Note: the PDK is modified. The flow below ran on IHP SG13G2 with a modified .lib file, in which the cells' delays, pin capacitances and power were randomly rescaled. The results are therefore not those of the original IHP SG13G2. The other PDK files (.lef, .gds, wire RC) are unchanged.

===== config.mk =====
export PLATFORM = ihp-sg13g2
export DESIGN_NAME = acc_step_feeder
export DESIGN_NICKNAME = d
export VERILOG_FILES = /design/src/rtl/acc_step_feeder.sv
export SDC_FILE = /design/constraint.sdc
export NUM_CORES = 1
export LEC_CHECK = 0
export BUFFER_PORTS_ARGS = -buffer_cell sg13g2_buf_2
export CORE_ASPECT_RATIO = 0.8
export CORE_UTILIZATION = 50
export CTS_CLUSTER_SIZE = 7
export DETAILED_ROUTE_END_ITERATION = 7
export GPL_ROUTABILITY_DRIVEN = 0
export GPL_TIMING_DRIVEN = 0
export LIB_FILES = /design/modified/sg13g2_stdcell_typ_1p20V_25C.lib
export PLACE_DENSITY = 0.72
export SLEW_MARGIN = 20
export SYNTH_ARGS = -nofsm -noshare
export SYNTH_HDL_FRONTEND = slang
export SYNTH_SLANG_ARGS = --single-unit

===== constraint.sdc =====
create_clock -name clk -period 2.3 [get_ports clk]
set_input_delay 0.115 -clock clk [delete_from_list [all_inputs] [get_ports clk]]
set_output_delay 0.115 -clock clk [all_outputs]
set_load 0.01 [all_outputs]

===== src/rtl/acc_step_feeder.sv =====
// acc_step_feeder
// Buffers (dt, steps) segment descriptors from a host and feeds them to the
// acceleration step generator over its load/done/abort protocol.
//
// Handshake: a host push happens on a rising edge where seg_valid && seg_ready
// and reset is low; seg_ready is high whenever the queue is not full and does
// not depend on seg_valid. The generator side has no back-pressure: load is a
// one-cycle pulse, and done/abort/step_stb are sampled every cycle.
//
// Ports
//   clk, reset                  clock, synchronous active-high reset
//   seg_dt, seg_steps           descriptor being pushed (dt==0 marks end of program)
//   seg_valid / seg_ready       host push handshake
//   start, stop                 begin execution / flush and halt
//   step_stb, done, abort       generator status inputs
//   load                        one-cycle pulse presenting a new descriptor
//   dt_val, steps_val           descriptor (held after load)
//   set_dt_limit, set_steps_limit, reset_dt, reset_steps   load qualifiers
//   busy, underrun, level       status: not idle, sticky abort flag, occupancy
//   seg_count, step_count       completed segments / steps since start
//   state_dbg                   current FSM state (IDLE=0 RUN=1 STARVE=2 HALT=3)
module acc_step_feeder #(
  parameter int DEPTH = 4
) (
  input  logic                       clk,
  input  logic                       reset,
  input  logic [31:0]                seg_dt,
  input  logic [31:0]                seg_steps,
  input  logic                       seg_valid,
  output logic                       seg_ready,
  input  logic                       start,
  input  logic                       stop,
  input  logic                       step_stb,
  input  logic                       done,
  input  logic                       abort,
  output logic                       load,
  output logic [31:0]                dt_val,
  output logic [31:0]                steps_val,
  output logic                       set_dt_limit,
  output logic                       set_steps_limit,
  output logic                       reset_dt,
  output logic                       reset_steps,
  output logic                       busy,
  output logic                       underrun,
  output logic [$clog2(DEPTH):0]     level,
  output logic [15:0]                seg_count,
  output logic [31:0]                step_count,
  output logic [1:0]                 state_dbg
);

  localparam int AW = $clog2(DEPTH);
  localparam int LW = AW + 1;
  localparam logic [LW-1:0] LVL_ONE  = 1;
  localparam logic [LW-1:0] LVL_FULL = LW'(DEPTH);

  typedef enum logic [1:0] {IDLE = 2'd0, RUN = 2'd1, STARVE = 2'd2, HALT = 2'd3} state_t;

  state_t state_q, state_d;

  // Queue storage and pointers
  logic [31:0]   mem_dt    [DEPTH];
  logic [31:0]   mem_steps [DEPTH];
  logic [AW-1:0] wr_ptr, rd_ptr;
  logic [31:0]   head_dt, head_steps;
  logic          have_seg;
  logic          push;

  // Set when stop/abort arrives in the same cycle as a load; the stop load is
  // then issued from HALT one cycle later so load never pulses back to back.
  logic stop_pend, stop_pend_d;

  // Decoded actions for this cycle
  logic pop, flush, issue_seg, first_seg, issue_stop, set_underrun, clear_run;
  logic seg_inc, step_inc;

  assign head_dt    = mem_dt[rd_ptr];
  assign head_steps = mem_steps[rd_ptr];
  assign have_seg   = (level != '0);
  assign seg_ready  = (level != LVL_FULL);
  assign push       = seg_valid && seg_ready && !flush;
  assign busy       = (state_q != IDLE);
  assign state_dbg  = state_q;

  assign seg_inc  = (state_q == RUN || state_q == STARVE) && done && !abort;
  assign step_inc = (state_q != IDLE) && step_stb && !abort;

  always_comb begin
    state_d      = state_q;
    stop_pend_d  = stop_pend;
    pop          = 1'b0;
    flush        = 1'b0;
    issue_seg    = 1'b0;
    first_seg    = 1'b0;
    issue_stop   = 1'b0;
    set_underrun = 1'b0;
    clear_run    = 1'b0;
    case (state_q)
      IDLE: begin
        if (start && have_seg) begin
          pop       = 1'b1;
          issue_seg = 1'b1;
          first_seg = 1'b1;
          clear_run = 1'b1;
          // An end marker as the first segment leaves the generator to
          // self-terminate, so there is nothing to supervise.
          state_d   = (head_dt == '0) ? IDLE : RUN;
        end
      end
      RUN, STARVE: begin
        if (abort) set_underrun = 1'b1;
        if (stop || abort) begin
          flush   = 1'b1;
          state_d = HALT;
          if (load) stop_pend_d = 1'b1;
          else      issue_stop  = 1'b1;
        end else if (!load && have_seg &&
                     ((state_q == RUN && done) || state_q == STARVE)) begin
          pop       = 1'b1;
          issue_seg = 1'b1;
          state_d   = (head_dt == '0) ? IDLE : RUN;
        end else if (state_q == RUN && done) begin
          state_d = STARVE;
        end
      end
      HALT: begin
        if (abort) set_underrun = 1'b1;
        if (stop_pend) begin
          issue_stop  = 1'b1;
          stop_pend_d = 1'b0;
        end else begin
          state_d = IDLE;
        end
      end
      default: state_d = IDLE;
    endcase
  end

  // Queue payload: no reset needed, occupancy tracks validity.
  always_ff @(posedge clk) begin
    if (push) begin
      mem_dt[wr_ptr]    <= seg_dt;
      mem_steps[wr_ptr] <= seg_steps;
    end
  end

  always_ff @(posedge clk) begin
    if (reset) begin
      state_q         <= IDLE;
      stop_pend       <= 1'b0;
      load            <= 1'b0;
      set_dt_limit    <= 1'b0;
      set_steps_limit <= 1'b0;
      reset_dt        <= 1'b0;
      reset_steps     <= 1'b0;
      dt_val          <= '0;
      steps_val       <= '0;
      underrun        <= 1'b0;
      seg_count       <= '0;
      step_count      <= '0;
      level           <= '0;
      wr_ptr          <= '0;
      rd_ptr          <= '0;
    end else begin
      state_q         <= state_d;
      stop_pend       <= stop_pend_d;
      load            <= issue_seg | issue_stop;
      set_dt_limit    <= issue_seg | issue_stop;
      set_steps_limit <= issue_seg | issue_stop;
      reset_steps     <= issue_seg | issue_stop;
      // Later segments keep the running step interval (reset_dt=0).
      reset_dt        <= first_seg | issue_stop;
      if (issue_seg) begin
        dt_val    <= head_dt;
        steps_val <= head_steps;
      end else if (issue_stop) begin
        dt_val    <= '0;
        steps_val <= '0;
      end

      if (clear_run) begin
        seg_count  <= '0;
        step_count <= '0;
        underrun   <= 1'b0;
      end else begin
        if (seg_inc)      seg_count  <= seg_count + 16'd1;
        if (step_inc)     step_count <= step_count + 32'd1;
        if (set_underrun) underrun   <= 1'b1;
      end

      if (flush) begin
        level  <= '0;
        wr_ptr <= '0;
        rd_ptr <= '0;
      end else begin
        if (push) wr_ptr <= wr_ptr + 1'b1;
        if (pop)  rd_ptr <= rd_ptr + 1'b1;
        case ({push, pop})
          2'b10:   level <= level + LVL_ONE;
          2'b01:   level <= level - LVL_ONE;
          default: level <= level;
        endcase
      end
    end
  end

endmodule


===== ihp-sg13g2_excerpts/config.mk =====
# Excerpt of ihp-sg13g2/config.mk
# A value set with ?= is a default, which the design's own settings replace.
export DONT_USE_CELLS += \
sg13g2_lgcp_1 \
sg13g2_sighold \
sg13g2_slgcp_1 \
sg13g2_dfrbp_2
export MIN_ROUTING_LAYER    ?= Metal2
export MAX_ROUTING_LAYER    ?= Metal5

===== ihp-sg13g2_excerpts/tech.lef =====
# Excerpt of ihp-sg13g2/lef/sg13g2_tech.lef
LAYER Metal2
  TYPE ROUTING ;
  DIRECTION VERTICAL ;
  PITCH 0.48 ;
  WIDTH 0.20 ;
END Metal2
LAYER Metal3
  TYPE ROUTING ;
  DIRECTION HORIZONTAL ;
  PITCH 0.42 ;
  WIDTH 0.20 ;
END Metal3
LAYER Metal4
  TYPE ROUTING ;
  DIRECTION VERTICAL ;
  PITCH 0.48 ;
  WIDTH 0.20 ;
END Metal4
LAYER Metal5
  TYPE ROUTING ;
  DIRECTION HORIZONTAL ;
  PITCH 0.42 ;
  WIDTH 0.20 ;
END Metal5
# Excerpt of ihp-sg13g2/lef/sg13g2_stdcell.lef
SITE CoreSite
  CLASS CORE ;
  SIZE 0.48 BY 3.78 ;
END CoreSite

===== ihp-sg13g2_excerpts/setRC.tcl =====
# Excerpt of ihp-sg13g2/setRC.tcl
# Resistance in kohm and capacitance in pF, per um of wire. Final timing uses extracted values instead.
set_layer_rc -layer Metal2 -resistance 2.53519E-03 -capacitance 1.69121E-04
set_layer_rc -layer Metal3 -resistance 1.54329E-03 -capacitance 1.82832E-04
set_layer_rc -layer Metal4 -resistance 6.31424E-04 -capacitance 1.66454E-04
set_layer_rc -layer Metal5 -resistance 6.84051E-04 -capacitance 8.57431E-05
set_wire_rc -signal -resistance 2.07259E-03 -capacitance 1.73072E-04
set_wire_rc -clock -resistance 2.48603E-03 -capacitance 1.44812E-04

===== ihp-sg13g2_excerpts/modified/cells.lib =====
/* modified .lib (not the original values) */
/* Excerpt of the modified library that the flow read. Cells: for some kinds of gate, the type with
   the most total area after synthesis (run 1). Some cells of the worst setup path after layout (run
   1) are included. Some of that path's arcs have their delay table, with only the index points near
   the path's slews and loads. Where several tables fit an arc's edges, the slowest sets its delay;
   tables that set no delay on this path are left out. The other tables are samples, cut to their
   first index points. Everything else is left out. */
/* /design/modified/sg13g2_stdcell_typ_1p20V_25C.lib (modified) */
library (sg13g2_stdcell_typ_1p20V_25C) {
  delay_model : table_lookup;
  capacitive_load_unit (1,pf);
  leakage_power_unit : "1pW";
  time_unit : "1ns";
  voltage_unit : "1V";
  nom_voltage : 1.2;
  power_lut_template (POWER_7x7ds1) {
    variable_1 : input_transition_time;
    variable_2 : total_output_net_capacitance;
  }
  lu_table_template (TIMING_DELAY_7x7ds1) {
    variable_1 : input_net_transition;
    variable_2 : total_output_net_capacitance;
  }
  power_lut_template (passive_POWER_7x1ds1) {
    variable_1 : input_transition_time;
  }
  cell (sg13g2_a221oi_1) {
    area : 14.5152;
    pin (Y) {
      direction : "output";
      function : "!((A1*A2)+(B1*B2)+C1)";
      timing () {
        related_pin : "B2";
        timing_sense : negative_unate;
        timing_type : combinational;
        when : "(A1 * !A2 * B1 * !C1)";
        cell_rise (TIMING_DELAY_7x7ds1) {
          index_1 ("0.0186, 0.0966");
          index_2 ("0.001, 0.0234, 0.039");
          values ( \
            "0.105189, 0.300762, 0.43527", \
            "0.133542, 0.330838, 0.465672" \
          );
        }
      }
    }
    pin (A1) {
      direction : "input";
      capacitance : 0.00347086;
    }
    pin (A2) {
      direction : "input";
      capacitance : 0.00351289;
    }
    pin (B1) {
      direction : "input";
      capacitance : 0.0034217;
    }
    pin (B2) {
      direction : "input";
      capacitance : 0.00353409;
    }
    pin (C1) {
      direction : "input";
      capacitance : 0.0033414;
    }
  }
  cell (sg13g2_a22oi_1) {
    area : 10.8486;
    cell_leakage_power : 91.6509;
    pin (Y) {
      direction : "output";
      function : "!((A1*A2)+(B1*B2))";
    }
    pin (A1) {
      direction : "input";
      capacitance : 0.00363122;
    }
    pin (A2) {
      direction : "input";
      capacitance : 0.00362196;
    }
    pin (B1) {
      direction : "input";
      capacitance : 0.00355431;
    }
    pin (B2) {
      direction : "input";
      capacitance : 0.00352801;
    }
  }
  cell (sg13g2_and4_1) {
    area : 14.5152;
    cell_leakage_power : 86.5881;
    pin (X) {
      direction : "output";
      function : "(A*B*C*D)";
      timing () {
        related_pin : "A";
        timing_sense : positive_unate;
        timing_type : combinational;
        cell_rise (TIMING_DELAY_7x7ds1) {
          index_1 ("0.0186, 0.0966, 0.174");
          index_2 ("0.001, 0.0234, 0.039");
          values ( \
            "0.113783, 0.19665, 0.242218", \
            "0.14386, 0.227413, 0.2729", \
            "0.168425, 0.252895, 0.298685" \
          );
        }
      }
    }
    pin (A) {
      direction : "input";
      capacitance : 0.00246456;
    }
    pin (B) {
      direction : "input";
      capacitance : 0.00259562;
    }
    pin (C) {
      direction : "input";
      capacitance : 0.00259084;
    }
    pin (D) {
      direction : "input";
      capacitance : 0.00259912;
    }
  }
  cell (sg13g2_buf_1) {
    area : 7.2576;
    cell_leakage_power : 75.0156;
    pin (X) {
      direction : "output";
      function : "A";
    }
    pin (A) {
      direction : "input";
      capacitance : 0.00255763;
    }
  }
  cell (sg13g2_buf_2) {
    area : 9.072;
    pin (X) {
      direction : "output";
      function : "A";
      timing () {
        related_pin : "A";
        timing_sense : positive_unate;
        timing_type : combinational;
        cell_fall (TIMING_DELAY_7x7ds1) {
          index_1 ("0.0186, 0.0966, 0.174");
          index_2 ("0.001, 0.0468, 0.078, 0.1296");
          values ( \
            "0.0622687, 0.125019, 0.16086, 0.219489", \
            "0.0992753, 0.163352, 0.199279, 0.257872", \
            "0.123606, 0.189625, 0.225709, 0.284291" \
          );
        }
      }
    }
    pin (A) {
      direction : "input";
      capacitance : 0.00295976;
    }
  }
  cell (sg13g2_dfrbpq_1) {
    area : 48.9888;
    cell_leakage_power : 204.206;
    pin (Q) {
      direction : "output";
      function : "IQ";
      timing () {
        related_pin : "CLK";
        timing_sense : non_unate;
        timing_type : rising_edge;
        cell_rise (TIMING_DELAY_7x7ds1) {
          index_1 ("0.0186, 0.0966");
          index_2 ("0.001, 0.0234");
          values ( \
            "0.203206, 0.288023", \
            "0.252048, 0.337613" \
          );
        }
      }
    }
    pin (CLK) {
      direction : "input";
      capacitance : 0.00249271;
      internal_power () {
        rise_power (passive_POWER_7x1ds1) {
          index_1 ("0.0186, 0.0966");
          values ( \
            "0.0121515, 0.0117266" \
          );
        }
      }
    }
    pin (D) {
      direction : "input";
      capacitance : 0.00127766;
    }
    pin (RESET_B) {
      direction : "input";
      capacitance : 0.00457799;
    }
    ff (IQ,IQN) {
      clear : "RESET_B'";
      clocked_on : "CLK";
      next_state : "D";
    }
  }
  cell (sg13g2_inv_1) {
    area : 5.4432;
    cell_leakage_power : 25.2013;
    pin (Y) {
      direction : "output";
      function : "!(A)";
      timing () {
        related_pin : "A";
        timing_sense : negative_unate;
        timing_type : combinational;
        cell_rise (TIMING_DELAY_7x7ds1) {
          index_1 ("0.0186, 0.0966, 0.174");
          index_2 ("0.001, 0.0234");
          values ( \
            "0.013984, 0.0577299", \
            "0.0270867, 0.0866177", \
            "0.0336323, 0.1095" \
          );
        }
      }
    }
    pin (A) {
      direction : "input";
      capacitance : 0.00240866;
    }
  }
  cell (sg13g2_mux2_1) {
    area : 18.144;
    cell_leakage_power : 201.998;
    pin (X) {
      direction : "output";
      function : "(!S*A0)+(S*A1)";
      timing () {
        related_pin : "S";
        timing_sense : negative_unate;
        timing_type : combinational;
        when : "(A0 * !A1)";
        cell_rise (TIMING_DELAY_7x7ds1) {
          index_1 ("0.174, 0.3294, 0.6408");
          index_2 ("0.001, 0.0234");
          values ( \
            "0.123788, 0.174392", \
            "0.145247, 0.195897", \
            "0.17492, 0.225744" \
          );
        }
      }
      internal_power () {
        related_pin : "S";
        rise_power (POWER_7x7ds1) {
          index_1 ("0.0186, 0.0966, 0.174");
          index_2 ("0.001, 0.0234, 0.039");
          values ( \
            "0.0105291, 0.0109705, 0.0110024", \
            "0.0104231, 0.0108422, 0.01091", \
            "0.0103869, 0.0107239, 0.0107953" \
          );
        }
      }
    }
    pin (A0) {
      direction : "input";
      capacitance : 0.00291958;
    }
    pin (A1) {
      direction : "input";
      capacitance : 0.00302884;
    }
    pin (S) {
      direction : "input";
      capacitance : 0.00530283;
    }
  }
  cell (sg13g2_nand2_1) {
    area : 7.2576;
    pin (Y) {
      direction : "output";
      function : "!(A*B)";
      timing () {
        related_pin : "B";
        timing_sense : negative_unate;
        timing_type : combinational;
        cell_fall (TIMING_DELAY_7x7ds1) {
          index_1 ("0.0186, 0.0966, 0.174");
          index_2 ("0.001, 0.0234");
          values ( \
            "0.0357621, 0.130739", \
            "0.0608883, 0.168361", \
            "0.0754506, 0.200286" \
          );
        }
      }
    }
    pin (A) {
      direction : "input";
      capacitance : 0.0024819;
    }
    pin (B) {
      direction : "input";
      capacitance : 0.00256118;
    }
  }
  cell (sg13g2_nand4_1) {
    area : 10.8864;
    cell_leakage_power : 61.3531;
    pin (Y) {
      direction : "output";
      function : "!(A*B*C*D)";
    }
    pin (A) {
      direction : "input";
      capacitance : 0.00246909;
    }
    pin (B) {
      direction : "input";
      capacitance : 0.00258889;
    }
    pin (C) {
      direction : "input";
      capacitance : 0.002605;
    }
    pin (D) {
      direction : "input";
      capacitance : 0.00257943;
    }
  }
  cell (sg13g2_nor2_1) {
    area : 7.2576;
    cell_leakage_power : 43.1202;
    pin (Y) {
      direction : "output";
      function : "!(A+B)";
      internal_power () {
        related_pin : "B";
        rise_power (POWER_7x7ds1) {
          index_1 ("0.0186, 0.0966, 0.174");
          index_2 ("0.001, 0.0234, 0.039");
          values ( \
            "0.00311319, 0.00369548, 0.00369898", \
            "0.00299693, 0.00334247, 0.00339197", \
            "0.00321169, 0.00331164, 0.00333818" \
          );
        }
      }
    }
    pin (A) {
      direction : "input";
      capacitance : 0.00343597;
    }
    pin (B) {
      direction : "input";
      capacitance : 0.00329854;
    }
  }
  cell (sg13g2_nor2b_1) {
    area : 9.072;
    pin (Y) {
      direction : "output";
      function : "!(A+!B_N)";
      timing () {
        related_pin : "B_N";
        timing_sense : positive_unate;
        timing_type : combinational;
        cell_rise (TIMING_DELAY_7x7ds1) {
          index_1 ("0.0186, 0.0966, 0.174");
          index_2 ("0.001, 0.0234");
          values ( \
            "0.0826742, 0.233679", \
            "0.121243, 0.272533", \
            "0.146037, 0.297535" \
          );
        }
      }
    }
    pin (A) {
      direction : "input";
      capacitance : 0.00330353;
    }
    pin (B_N) {
      direction : "input";
      capacitance : 0.0025605;
    }
  }
  cell (sg13g2_o21ai_1) {
    area : 9.072;
    cell_leakage_power : 105.111;
    pin (Y) {
      direction : "output";
      function : "!((A1+A2)*B1)";
      timing () {
        related_pin : "A1";
        timing_sense : negative_unate;
        timing_type : combinational;
        cell_rise (TIMING_DELAY_7x7ds1) {
          index_1 ("0.0186, 0.0966");
          index_2 ("0.001, 0.0234, 0.039");
          values ( \
            "0.070852, 0.237045, 0.350843", \
            "0.101069, 0.271394, 0.385492" \
          );
        }
      }
    }
    pin (A1) {
      direction : "input";
      capacitance : 0.0030344;
    }
    pin (A2) {
      direction : "input";
      capacitance : 0.00300654;
    }
    pin (B1) {
      direction : "input";
      capacitance : 0.00288867;
    }
  }
  cell (sg13g2_or2_1) {
    area : 9.072;
    cell_leakage_power : 97.6607;
    pin (X) {
      direction : "output";
      function : "(A+B)";
      timing () {
        related_pin : "A";
        timing_sense : positive_unate;
        timing_type : combinational;
        cell_rise (TIMING_DELAY_7x7ds1) {
          index_1 ("0.0186, 0.0966, 0.174");
          index_2 ("0.001, 0.0234");
          values ( \
            "0.0603124, 0.130905", \
            "0.100078, 0.17123", \
            "0.125722, 0.197804" \
          );
        }
      }
    }
    pin (A) {
      direction : "input";
      capacitance : 0.0025675;
    }
    pin (B) {
      direction : "input";
      capacitance : 0.002389;
    }
  }
  cell (sg13g2_tiehi) {
    area : 7.2576;
    cell_leakage_power : 38.9043;
    pin (L_HI) {
      direction : "output";
      function : "1";
    }
  }
  cell (sg13g2_xor2_1) {
    area : 14.5152;
    cell_leakage_power : 85.0158;
    pin (X) {
      direction : "output";
      function : "(A^B)";
      timing () {
        related_pin : "B";
        timing_sense : non_unate;
        timing_type : combinational;
        cell_fall (TIMING_DELAY_7x7ds1) {
          index_1 ("0.0186, 0.0966, 0.174");
          index_2 ("0.001, 0.0234, 0.039");
          values ( \
            "0.0370917, 0.127443, 0.188295", \
            "0.064992, 0.167324, 0.228763", \
            "0.0824059, 0.202553, 0.267375" \
          );
        }
      }
    }
    pin (A) {
      direction : "input";
      capacitance : 0.00488348;
    }
    pin (B) {
      direction : "input";
      capacitance : 0.00436527;
    }
  }
}

The following results are with the modified .lib, not the original.
# Yosys cells after proc, flatten, opt, wreduce, memory -nomap -nowiden

Memory sizes are Yosys's and may differ from the RTL's. A register that Yosys moved wholly into a read port is not among the register bits.
Index checks and enable logic that the tools add are counted.

Register bits after elaboration: 125
Memory bits (writable): 256
Logic and storage cells: 95
Memories: 2

Add/subtract/negate cells: 6
Equal/unequal tests: 11
Multiplexer cells: 33
Bitwise logic cells: 2
Reductions and logical operators: 29

Memory list:

| memory    | depth | bits a word | read ports | clocked after Yosys merged registers in | wr ports | line | source |
|---|---|---|---|---|---|---|---|
| mem_dt    | 4     | 32          | 1          | 1                                       | 1        | 61   | `logic [31:0] mem_dt [DEPTH];` |
| mem_steps | 4     | 32          | 1          | 1                                       | 1        | 62   | `logic [31:0] mem_steps [DEPTH];` |

Operators by type and width:

| operator              | count |
|---|---|
| $mux 32               | 3 |
| $add 32x1->32 const B | 1 |
| $logic_not 32->1      | 1 |
| $mux 2                | 9 |
| $add 16x1->16 const B | 1 |
| $mux 1                | 16 |
| $logic_and 1x1->1     | 10 |
| $ne 2x2->1 const B    | 4 |
| $reduce_bool 2->1     | 4 |
| $eq 2x2->1 const B    | 3 |
| $pmux 1 s2            | 3 |
| $pmux 2 s3            | 1 |
| $pmux 3 s2            | 1 |
| $reduce_and 3->1      | 2 |
| $reduce_or 2->1       | 3 |
| $add 2x1->2 const B   | 2 |
| $eq 2x1->1 const B    | 2 |
| $ne 4x4->1 const B    | 1 |
| $add 3x1->3 const B   | 1 |
| $logic_not 1->1       | 3 |
| $logic_or 1x1->1      | 3 |
| $ne 3x3->1 const B    | 1 |
| $reduce_bool 3->1     | 1 |
| $reduce_or 3->1       | 1 |
| other kinds (3)       | 4 |

# Longest topological paths before layout

Gate-level depths: netlist (run 1).

Depth in word-level cells: 9
Depth in mapped cells: 10
Gate-level depth less buffers: 6

# Least setup slack after synthesis (run 1)

Ideal clock, no wire load.

Path type: register to register
Start point: register state_q[1], in the netlist state_dbg[1]
End point: register step_count[31]
Arrival: 1.507 ns
Data required time: 2.146 ns
Setup slack: 0.639 ns
Cell stages (with the launch flop): 10
Path buffers: 3
Clock period less this slack: 1.661 ns
Cell sequence: dfrbpq_1 buf_8 or2_2 buf_8 nand4_1 buf_4 nor4_2 nand4_1 or2_1 a21o_1

Longest elaborated chain between the ends: 3
Elaborated cells between the ends (all ways): 6

RTL lines:

| element                        | line | source |
|---|---|---|
| start, declared                | 58   | `state_t state_q, state_d;` |
| start signal, assigned         | 164  | `state_q <= state_d;` |
| $reduce_bool 2->1              | -    |  |
| named net busy                 | 43   | `output logic busy,` |
| $logic_and 1x1->1 (2 in a row) | 85   | `assign step_inc = (state_q != IDLE) && step_stb && !abort;` |
| end signal, assigned           | 186  | `if (step_inc) step_count <= step_count + 32'd1;` |
| end, declared                  | 47   | `output logic [31:0] step_count,` |

The timed path passes the listed nets, and every way through them passes these cells.
A chain may end at the register's enable or synchronous reset.

# Worst setup path after layout (run 1)

Start point: register state_q[1], in the netlist state_dbg[1]
End point: memory mem_steps[2][14]

Longest elaborated chain between the ends: 7
Elaborated cells between the ends (all ways): 8

RTL lines:

| element                                         | line | source |
|---|---|---|
| $eq 2x1->1 / $eq 2x2->1 (equally long branches) | 97   | `case (state_q)` |
| $reduce_or 2->1 *                               | 97   |  |
| $mux 1 *                                        | 97   |  |
| $logic_not 1->1 *                               | 80   | `assign push = seg_valid && seg_ready && !flush;` |
| $logic_and 1x1->1 *                             | 80   |  |
| $mux 1 *                                        | 140  | `if (push) begin` |
| $mux 1 (implied by the code) *                  | 142  | `mem_steps[wr_ptr] <= seg_steps;` |
| end, declared                                   | 62   |  |

Mark *: on every way between the ends. The rest lies on a longest branch, timed or not.

# Use of the excerpt's cells after synthesis (run 1)

Instances and area:

| cell                          | count | area (um2) |
|---|---|---|
| dfrbpq_1                      | 383   | 18762.7 |
| mux2_1                        | 259   | 4699.3 |
| nor2_1                        | 128   | 929.0 |
| a22oi_1                       | 65    | 705.2 |
| xor2_1                        | 33    | 479.0 |
| buf_1                         | 48    | 348.4 |
| buf_2                         | 35    | 317.5 |
| nand4_1                       | 21    | 228.6 |
| nand2_1                       | 23    | 166.9 |
| o21ai_1                       | 10    | 90.7 |
| and4_1                        | 5     | 72.6 |
| inv_1                         | 13    | 70.8 |
| or2_1                         | 6     | 54.4 |
| nor2b_1                       | 5     | 45.4 |
| a221oi_1                      | 3     | 43.5 |
| tiehi                         | 1     | 7.3 |
| types not in the excerpt (17) | 160   | 3578.0 |
| all cells                     | 1198  | 30599.2 |

# Slew, load and delay along the final worst setup path (run 1)

Extracted parasitics: loads include the wires, and delays are computed at the effective capacitance, not at the whole load.

Path type: register to register
Launch clock arrival: 0.3600 ns

Arcs:

| cell     | pins     | transitions  | wire delay to the input (ns) | slew at the input (ns) | load (pF) | arc delay (ns) | output arrival (ns) |
|---|---|---|---|---|---|---|---|
| dfrbpq_1 | CLK to Q | rise to rise | 0.0000                       | 0.0269                 | 0.0176    | 0.2714         | 0.6314 |
| buf_8    | A to X   | rise to rise | 0.0001                       | 0.1032                 | 0.0298    | 0.1093         | 0.7408 |
| xor2_1   | B to X   | rise to fall | 0.0002                       | 0.0319                 | 0.0144    | 0.0969         | 0.8379 |
| a221oi_1 | B2 to Y  | fall to rise | 0.0001                       | 0.0947                 | 0.0084    | 0.1978         | 1.0357 |
| buf_2    | A to X   | rise to rise | 0.0001                       | 0.1665                 | 0.0068    | 0.1271         | 1.1629 |
| buf_1    | A to X   | rise to rise | 0.0000                       | 0.0329                 | 0.0358    | 0.1592         | 1.3222 |
| nor2b_1  | B_N to Y | rise to rise | 0.0004                       | 0.1543                 | 0.0082    | 0.1882         | 1.5108 |
| nand2_1  | B to Y   | rise to fall | 0.0000                       | 0.1066                 | 0.0040    | 0.0775         | 1.5883 |
| buf_2    | A to X   | fall to fall | 0.0000                       | 0.0490                 | 0.0236    | 0.1077         | 1.6960 |
| buf_2    | A to X   | fall to fall | 0.0004                       | 0.0495                 | 0.0726    | 0.1689         | 1.8653 |
| buf_2    | A to X   | fall to fall | 0.0006                       | 0.1218                 | 0.0214    | 0.1358         | 2.0018 |
| buf_1    | A to X   | fall to fall | 0.0002                       | 0.0479                 | 0.0678    | 0.2236         | 2.2255 |
| mux2_1   | S to X   | fall to rise | 0.0008                       | 0.2172                 | 0.0026    | 0.1334         | 2.3598 |

Arrival: 2.3598 ns
Data required time: 2.5056 ns
Setup slack: 0.1458 ns

The following results are with the modified .lib, not the original.
==> key figures, run 1 <==
Outcome
  • Status: complete, no violations

Pwr
  • Internal power: 20200 uW
  • Pwr/cell area: 630 nW/um^2
  • Total power: 25000 uW
  • Switch Pwr: 4800 uW
  • Clk network pwr share: 23.4%
  • Share of total power in combinational logic: 20.2%
  • Peak VDD IR: 9.31 mV
  • Seq pwr share: 56.4%
  • Leak pwr: 1.03 uW
  • Switching part of the total power: 19.2%

Clock tree
  • Clk buf depth: 3
  • CTS tree: built
  • Clock root buffer: buf_8
  • Clk sink count: 383
  • # H-tree levels: 3
  • Setup Fix Bufs, Post-CTS: 0
  • Clock Pin Slew Worst Setup and Hold Paths: 0.03 ns
  • Num CTS Buffers: 64
  • Clock latency on the worst-skew pair: 0.36 ns

Placed design
  • Buffers on Ports: 195
  • Detail Placement HPWL: 46.1 mm

Worst setup path
  • Crit path from: state_dbg[1]
  • WP depth: 12
  • Critical path data required time: 2.51 ns
  • Reg2reg start: state_dbg[1]
  • Max stage delay cell, worst path: dfrbpq_1
  • Critical path's top delay family: buffers and inverters
  • CP Capture Type: register
  • Reg2reg end: mem_steps[2][14]
  • CP Buf/Inv Count: 7
  • Critical setup path kind: reg2reg
  • Most frequent CP cell: buf_2
  • Crit Path Max Fanout: 8
  • Critical path, cell by cell: buf_8, xor2_1, a221oi_1, buf_2, buf_1, nor2b_1, nand2_1, buf_2, buf_2, buf_2, buf_1, mux2_1
  • Cells on worst reg2reg path: 12
  • CP max stage delay: 0.27 ns
  • R2R setup slack: 0.15 ns
  • Arrival @ worst endpoint: 2.36 ns
  • Startpoint types: register
  • CP endpoint: mem_steps[2][14]

Die
  • DIE HEIGHT: 256 um
  • Boundary Pins: 197
  • Row Count: 58
  • Full die area: 79900 um^2
  • Die width: 312 um
  • Tapcell count: 0
  • Initial Util: 50.6%
  • Core area: 60500 um^2

Synthesis
  • Post-synth top area share: 61.3%
  • Post-Syn Area: 30600 um^2
  • Synth cell count leaders: dfrbpq_1 (383), mux2_1 (259), nor2_1 (128)
  • Syn Area/Cell: 25.5 um^2
  • Flops & latches, synth: 383
  • Synth Instances: 1198
  • Synth Flop Type: dfrbpq_1
  • Cell with the most instances after synthesis: dfrbpq_1
  • Dominant cell type by area after synthesis: dfrbpq_1
  • Ranking of synthesized cells by area: dfrbpq_1 (61%), mux2_1 (15%), mux4_1 (8.0%)
  • Register area share after synthesis: 61.3%
  • Yosys warnings: 1
  • Synth unique cells: 33

Detailed routing
  • Final WL: 59.9 mm
  • Vias per cell: 5.55
  • DR pass1 iterations: 4
  • Drt initial violations: 460
  • Via count: 11000
  • Residual DRC: 0
  • Antenna viol nets, final: 0
  • Wirelength per Cell: 30.2 um

STA
  • Slew @ Worst Pin: 0.466 ns
  • Final hold slack: 0.143 ns
  • FMAX: 0.464 GHz
  • Max-fanout violation count: 0
  • Worst slew margin: 81.4%
  • Final hold vios: 0
  • Final period util: 93.7%
  • RSZ-0062 raised after global routing: no
  • Finish-stage setup viols: 0
  • Max-slew violations: 0
  • Fin crit period: 2.15 ns
  • Clock Skew: 0.0103 ns

Job
  • Max-cap viol count: 0

Global route
  • Vias in the first global route: 12200
  • Total global-route track usage: 9.71%
  • Largest net degree at the start of global routing: 9
  • Initial antenna violation count: 0
  • First-pass GRT wire length: 90.2 mm
  • Gr ovfl total: 0

Layout
  • Layout cell share with drive strength beyond 1: 17.9%
  • # diodes: 0
  • Area growth syn-to-layout: 29.7%
  • NumNets Final: 2052

Min path
  • Hold Crit Class: in2reg
==> flip-flops by register name, summed over array words and instances, names as in the netlist, named ones only <==
| register | cells |
|---|---|
| rd_ptr | 2 |
| seg_count | 16 |
| reset_dt | 1 |
| mem_steps | 128 |
| wr_ptr | 2 |
| step_count | 32 |
| state_dbg | 2 |
| underrun | 1 |
| dt_val | 32 |
| level | 3 |
| mem_dt | 128 |
| reset_steps | 1 |
| stop_pend | 1 |
| steps_val | 32 |
==> worst min-delay path by stage <==
stage | depth (start not counted) | slack [ns] | startpoint | end
2_1_floorplan | 1 | 0.23 | seg_dt[31] | mem_dt[1][31]
3_3_place_gp | 2 | 0.31 | seg_steps[26] | mem_steps[3][26]
3_5_place_dp | 2 | 0.31 | seg_steps[19] | mem_steps[3][19]
4_1_cts | 5 | 0.11 | step_stb | step_count[0]
5_1_grt | 4 | 0.12 | done | state_dbg[1]
6_report | 5 | 0.14 | step_stb | step_count[0]
==> worst min-delay path, delay by kind of cell <==
kind          cells  cell delay, ns
xor+xnor          1            0.07
buf+inv           1            0.06
simple gates      3            0.22
==> repair_timing <==
item,in CTS,in global routing
gates resized for setup,37,20
pin swaps,1,1
setup endpoints to repair,207,163
hold endpoints to repair,257,0
hold buffers,65,0
==> area by class of cell <==
cell class	count	area (um^2)
buffer	88	760
clock buffer	65	2750
clock inverter	1	7.26
fill	2740	20800
inverter	13	70.8
multi-input combinational	713	11000
sequential	383	18800
tie	383	2780
timing repair buffer	334	3500
==> cell families (layout without fill, tap and decap cells) <==
group	count (synthesis)	after routing	share of synthesized area (%)
other	1	383	0.0237
AO/OA/AOI/OAI	90	90	3.15
AND/OR/NAND/NOR	249	249	7.06
XOR/XNOR	51	51	2.42
buffers and inverters	101	501	2.70
flip-flops	383	383	61.3
multiplexers	323	323	23.3
==> through the flow <==
stage	std cells	util [%]	worst slack (ns)	TNS (ns)	area (um^2)
5_1_grt	1980	65.6	0.00513	0	39700
4_1_cts	1980	65.5	0.00440	0	39600
6_report	1980	65.6	0.146	0	39700
2_1_floorplan	1580	-	0.639	0	33400
3_3_place_gp	1775	58.1	-0.141	-0.141	35100
3_5_place_dp	1849	59.0	-0.642	-19.49	35700
==> per-layer routing <==
| metal | wire length [um] | GRT usage (%) | share of wire [%] |
|---|---|---|---|
| Metal3 | 27300 | 16.2 | 46 |
| Metal5 | 0 | 0 | 0 |
| Metal2 | 31700 | 23.2 | 53 |
| Metal4 | 895 | 0.108 | 1.5 |
==> power groups by stage <==
stage | sequential (uW) | clock [uW] | combinational (uW)
6_report | 14100 | 5850 | 5040
5_1_grt | 14300 | 6130 | 5430
4_1_cts | 14100 | 5890 | 5040
3_5_place_dp | 14200 | 0 | 4890
3_3_place_gp | 14100 | 0 | 4620
2_1_floorplan | 13900 | 0 | 3590
==> placed cells by master, fill, tap and decap left out, types with 13 or more instances in the layout <==
master and n:
buf_8 13, nand3_1 20, dfrbpq_1 382, xnor2_1 18
buf_16 56, tiehi 383, dlygate4sd3_1 65, xor2_1 33
buf_2 262, nand2_1 23, buf_1 82, inv_1 13
nand4_1 21, mux4_1 64, a22oi_1 65, nor2_1 125
mux2_1 259
Power figures use the tool's default switching activity.
==> run 2: changes to the inputs <==
Settings changed: CORE_ASPECT_RATIO 0.8 to 1.25, CORE_MARGIN set to 25.
The following results are with the modified .lib, not the original.
==> run 2 against run 1 <==
Against the previous run: die area is 11% higher; combinational power up 1%; critical endpoint is now mem_dt[1][26]; largest power group unchanged; register-to-register slack better by 0.02 ns; largest cell class unchanged; flip-flop and latch count stayed put; final cell count increased by 0.15%.
==> key figures, run 2 (synthesized netlist as in run 1, its figures left out) <==
Outcome
  • Status: complete, no violations

STA
  • Slew @ Worst Pin: 0.468 ns (+0.00143 ns)
  • Worst slew margin: 81.3% (about the same)
  • RSZ-0062 raised after global routing: no
  • Fin crit period: 2.14 ns (-0.0151 ns)
  • Clock Skew: 0.00872 ns (-0.00157 ns)
  • Final hold vios: 0 (unchanged)
  • FMAX: 0.467 GHz (+0.71%)
  • Max-fanout violation count: 0 (unchanged)
  • Max-slew violations: 0 (unchanged)
  • Final period util: 93.0% (-0.66 points)
  • Finish-stage setup viols: 0 (unchanged)
  • Final hold slack: 0.141 ns (-0.00277 ns)

Worst setup path
  • Critical setup path kind: reg2reg
  • Crit Path Max Fanout: 8 (unchanged)
  • Startpoint types: register
  • Arrival @ worst endpoint: 2.34 ns (-0.02 ns)
  • Max stage delay cell, worst path: dfrbpq_1
  • CP max stage delay: 0.26 ns (about the same)
  • Critical path, cell by cell: buf_2, buf_2, xor2_1, a221oi_1, buf_2, buf_2, nand2_1, or2_1, buf_1, buf_4, buf_2, buf_2, buf_2, mux2_1
  • Critical path data required time: 2.50 ns (about the same)
  • Most frequent CP cell: buf_2
  • CP Capture Type: register

Placed design
  • Dpl cell area: 35700 um^2 (unchanged)
  • Buffers on Ports: 195 (unchanged)
  • Detail Placement HPWL: 47.0 mm (+2.0%)
  • Number of placed instances, taps included: 1849 (unchanged)

Global route
  • Initial antenna violation count: 0 (unchanged)
  • Gr ovfl total: 0 (unchanged)
  • Vias in the first global route: 12100 (-0.65%)
  • First-pass GRT wire length: 91.3 mm (+1.2%)
  • Largest net degree at the start of global routing: 9 (unchanged)
  • Total global-route track usage: 8.99% (-0.72 points)

Pwr
  • Switch Pwr: 4820 uW (+0.28%)
  • Switching part of the total power: 19.3% (+0.027 points)
  • Leak pwr: 1.01 uW (-1.9%)
  • Seq pwr share: 56.3% (about the same)
  • Share of total power in combinational logic: 20.4% (+0.2 points)
  • Internal power: 20200 uW (+0.10%)
  • Total power: 25000 uW (+0.14%)
  • Clk network pwr share: 23.3% (about the same)
  • Pwr/cell area: 630 nW/um^2 (about the same)
  • Peak VDD IR: 9.67 mV (+3.8%)

Clock tree
  • Clk buf depth: 3 (unchanged)
  • CTS tree: built
  • Clk sink count: 383 (unchanged)
  • Clock Pin Slew Worst Setup and Hold Paths: 0.03 ns (about the same)
  • Clock root buffer: buf_8
  • # H-tree levels: 3 (unchanged)
  • Clock latency on the worst-skew pair: 0.36 ns (about the same)
  • Num CTS Buffers: 64 (unchanged)

Detailed routing
  • Wl on Metal2: 33.3 mm (+5.3%)
  • Metal3 wire length: 27.1 mm (-0.93%)
  • Residual DRC: 0 (unchanged)
  • DR pass1 iterations: 5 (+1)
  • Final WL: 61.0 mm (+1.9%)
  • Drt initial violations: 458 (-0.43%)
  • Vias per cell: 5.57 (+0.47%)
  • Wirelength per Cell: 30.8 um (+1.8%)
  • DR WL Metal4: 632 um (-29%)
  • Via count: 11100 (+0.62%)
  • Antenna viol nets, final: 0 (unchanged)

Layout
  • # diodes: 0 (unchanged)
  • Biggest regs: mem_dt (128), mem_steps (128)
  • Layout cell share with drive strength beyond 1: 18.0% (+0.12 points)
  • Core Util, Final: 66.1% (+0.54 points)
  • Post-route cell area: 39700 um^2 (+0.13%)
  • Most frequent cells in the layout: dfrbpq_1 (383), tiehi (383), buf_2 (264)
  • Non-filler instance count after layout: 1983 (+0.15%)
  • Fillcell total: 2694 (-1.7%)
  • Area growth syn-to-layout: 29.8%
  • NumNets Final: 2055 (+0.15%)

Die
  • Initial Util: 50.9% (+0.35 points)
  • DIE HEIGHT: 327 um (+27%)
  • Core area: 60100 um^2 (-0.69%)
  • Row Count: 72 (+24%)
  • Boundary Pins: 197 (unchanged)
  • Die width: 271 um (-13%)
  • Full die area: 88600 um^2 (+11%)
  • Tapcell count: 0 (unchanged)

Min path
  • Hold Crit Class: in2reg

Job
  • Max-cap viol count: 0 (unchanged)
## run 2: timing repair
item,CTS,global route
hold buffers,65,0
gates resized for setup,40,23
pin swaps,2,3
setup endpoints to repair,215,209
endpoints found under the hold margin,257,0
setup buffers,1,2
cloned,0,0
## run 2: worst paths after layout
kind / cells after the start / slack [ns] / to / start
worst max-delay path: 14 / 0.16 / mem_dt[1][26] / state_dbg[0]
worst min-delay path: 5 / 0.14 / step_count[0] / step_stb
worst max register to register: 14 / 0.16 / mem_dt[1][26] / state_dbg[0]
worst min register to register: 1 / 0.35 / mem_steps[1][19] / mem_steps[1][19]
## run 2: cell type report
class | instances | area (um^2) | area share, %
multi-input cells | 713 | 11000 | 27.8
inverters | 13 | 70.8 | 0.178
plain buffers | 88 | 771 | 1.94
flip-flops and latches | 383 | 18800 | 47.2
clock inverters | 1 | 7.26 | 0.0183
tie cells | 383 | 2780 | 7.00
repair buffers | 337 | 3540 | 8.92
clock buffers | 65 | 2750 | 6.93
## run 2: worst max-delay path, delay by kind of cell (launching register included)
family                    cells  cell delay [ns]
xor gates and xnor gates      1             0.15
buffers and inverters         9             1.18
and+or+nand+nor               2             0.14
muxes                         1             0.16
DFF                           1             0.26
AOI/OAI and AO/OA             1             0.09
## run 2: metal layers
layer / share of wire [%] / up-vias / GRT usage (%)
Metal5: 0 / - / 0
Metal4: 1.0 / 0 / 0.0772
Metal3: 44 / 101 / 14.2
Metal2: 55 / 5038 / 22.4
Metal1: - / 5911 / -
## run 2: power by group through the flow
stage               clock network [uW]  registers [uW]  logic [uW]
finish                            5830           14100        5090
global route                      6140           14300        5500
CTS                               5890           14100        5080
detailed placement                   0           14200        4920
global placement                     0           14100        4640
floorplan                            0           13900        3590
## run 2: metrics by stage
step / setup slack [ns] / setup TNS (ns)
floorplan: 0.639 / 0
global placement: -0.104 / -0.104
detailed placement: -0.628 / -32.91
CTS: 0.00274 / 0
global route: 0.0103 / 0
finish: 0.161 / 0
==> run 3: changes to the inputs <==
Settings changed: GPL_TIMING_DRIVEN 0 to not set, TNS_END_PERCENT set to 50.
Clock period 2.3 ns to 2.2 ns, I/O delays scaled along.
The following results are with the modified .lib, not the original.
==> run 3 against run 2 <==
Against the previous run: clock skew up 0.0056 ns; largest power group unchanged; sequential power increased by 5%; sequential share of layout area increased by 0.59 points; core utilization fell by 0.82 points; final area shrank 1.2%; die area unchanged.
==> key figures, run 3 (synthesized netlist as in run 1, its figures left out) <==
Clock tree
  • # H-tree levels: 3 (unchanged)
  • Num CTS Buffers: 64 (unchanged)
  • CTS tree: built
  • Clock Pin Slew Worst Setup and Hold Paths: 0.03 ns (about the same)
  • Clock latency on the worst-skew pair: 0.37 ns (about the same)
  • Clk sink count: 383 (unchanged)
  • Clk buf depth: 3 (unchanged)
  • Clock root buffer: buf_8
  • Setup Fix Bufs, Post-CTS: 0 (-1)

Layout
  • Area growth syn-to-layout: 28.2%
  • Core Util, Final: 65.3% (-0.82 points)
  • # diodes: 0 (unchanged)
  • Biggest regs: mem_dt (128), mem_steps (128)
  • Layout cell share with drive strength beyond 1: 15.7% (-2.3 points)
  • Fillcell total: 2689 (-0.19%)
  • Most frequent cells in the layout: dfrbpq_1 (383), tiehi (383), mux2_1 (259)
  • NumNets Final: 2014 (-2.0%)

Placed design
  • Buffers on Ports: 196 (+0.51%)
  • Detail Placement HPWL: 44.2 mm (-6.0%)

STA
  • Max-slew violations: 0 (unchanged)
  • Worst slew margin: 81.5% (+0.13 points)
  • Clock Skew: 0.0143 ns (+0.00561 ns)
  • Slew @ Worst Pin: 0.464 ns (-0.00326 ns)
  • Final hold vios: 0 (unchanged)
  • Max-fanout violation count: 0 (unchanged)
  • Final period util: 91.3% (-1.7 points)
  • Finish-stage setup viols: 0 (unchanged)
  • Setup TNS: 0 ns (unchanged)
  • RSZ-0062 raised after global routing: no
  • FMAX: 0.498 GHz (+6.5%)
  • Fin crit period: 2.01 ns (-0.130 ns)
  • Final hold slack: 0.122 ns (-0.0184 ns)

Global route
  • Vias in the first global route: 11900 (-1.9%)
  • Largest net degree at the start of global routing: 9 (unchanged)
  • Total global-route track usage: 8.46% (-0.52 points)
  • Gr ovfl total: 0 (unchanged)
  • Initial antenna violation count: 0 (unchanged)
  • First-pass GRT wire length: 87.6 mm (-4.0%)

Die
  • Die width: 271 um (unchanged)
  • DIE HEIGHT: 327 um (unchanged)
  • Initial Util: 50.9% (unchanged)
  • Tapcell count: 0 (unchanged)
  • Boundary Pins: 197 (unchanged)
  • Core area: 60100 um^2 (unchanged)
  • Row Count: 72 (unchanged)
  • Full die area: 88600 um^2 (unchanged)

Detailed routing
  • Residual DRC: 0 (unchanged)
  • Antenna viol nets, final: 0 (unchanged)
  • DR pass1 iterations: 4 (-1)
  • Via count: 10900 (-1.5%)
  • Vias per cell: 5.61 (+0.59%)
  • Drt initial violations: 479 (+4.6%)
  • Wirelength per Cell: 29.7 um (-3.5%)
  • Final WL: 57.7 mm (-5.5%)

Min path
  • Hold Crit Class: in2reg
  • HP Start: step_stb
  • Hold-critical path depth: 5 (unchanged)

Worst setup path
  • Cells on worst reg2reg path: 9 (-5)
  • R2R setup slack: 0.19 ns (+0.03 ns)
  • Reg2reg end: state_dbg[0]
  • CP endpoint: state_dbg[0]
  • Startpoint types: register
  • Arrival @ worst endpoint: 2.22 ns (-0.12 ns)
  • Crit Path Max Fanout: 8 (unchanged)
  • Critical path data required time: 2.42 ns (-0.08 ns)
  • Critical setup path kind: reg2reg
  • CP Capture Type: register

Job
  • Max-cap viol count: 0 (unchanged)

Pwr
  • Total power: 25800 uW (+3.3%)
  • Leak pwr: 1.03 uW (+1.8%)
  • Peak VDD IR: 12.4 mV (+28%)
  • Pwr/cell area: 659 nW/um^2 (+4.6%)

Outcome
  • Status: complete, no violations
[run 3: cell types whose count changed in the layout (fill, tap and decap cells not counted), moves of 3 or more]
| cell | before | now |
|---|---|---|
| buf_8 | 14 | 10 |
| buf_4 | 11 | 7 |
| buf_2 | 264 | 225 |
| buf_1 | 80 | 85 |
| nor4_2 | 7 | 4 |
| nor4_1 | 9 | 12 |
[run 3: cell type report]
cell class                      instances  area, um^2  area share [%]
Sequential cell                       383       18800            47.8
Multi-Input combinational cell        713       11000            28.0
Timing Repair Buffer                  384        3860            9.84
Tie cell                              383        2780            7.08
Clock buffer                           65        2750            7.01
Inverter                               13        70.8           0.180
Clock inverter                          1        7.26          0.0185
[run 3: through the flow]
step / worst slack, ns / instances / instance area (um^2)
floorplan: 0.539 / 1580 / 33400
global placement: 0.230 / 1810 / 35400
detailed placement: 0.200 / 1810 / 35400
CTS: 0.180 / 1942 / 39200
global route: 0.0454 / 1942 / 39200
finish: 0.191 / 1942 / 39200
[run 3: what timing repair did]
item | in CTS | in global routing
hold buffers | 66 | 0
endpoints found under the hold margin | 258 | 0
gates resized for setup | 0 | 0
[run 3: critical path, stage by stage (launching register included)]
cell and delay, ns:
dfrbpq_1 0.35, buf_8 0.17, buf_4 0.15, buf_2 0.21
mux4_1 0.22, nor4_1 0.18, nand4_1 0.20, nor2_1 0.16
nor4_1 0.10, or2_1 0.13
[run 3: layer usage]
layer	global-route usage (%)	vias to the layer above	routed length, um
Metal1	-	5838	-
Metal5	0	-	0
Metal4	0.0338	0	499
Metal2	21.1	4953	31800
Metal3	13.4	94	25400
[run 3: worst min path at each step]
stage	slack, ns	end
6_report	0.12	step_count[0]
5_1_grt	0.12	step_count[0]
4_1_cts	0.09	step_count[0]
3_5_place_dp	0.31	mem_dt[3][10]
3_3_place_gp	0.31	mem_dt[3][10]
2_1_floorplan	0.23	mem_dt[1][31]
[run 3: power by group]
part / switching [uW] / internal [uW] / total [uW]
Clock: 2050 / 4040 / 6100
Combinational: 1940 / 3000 / 4940
Sequential: 890 / 13900 / 14800
Total: 4880 / 21000 / 25800
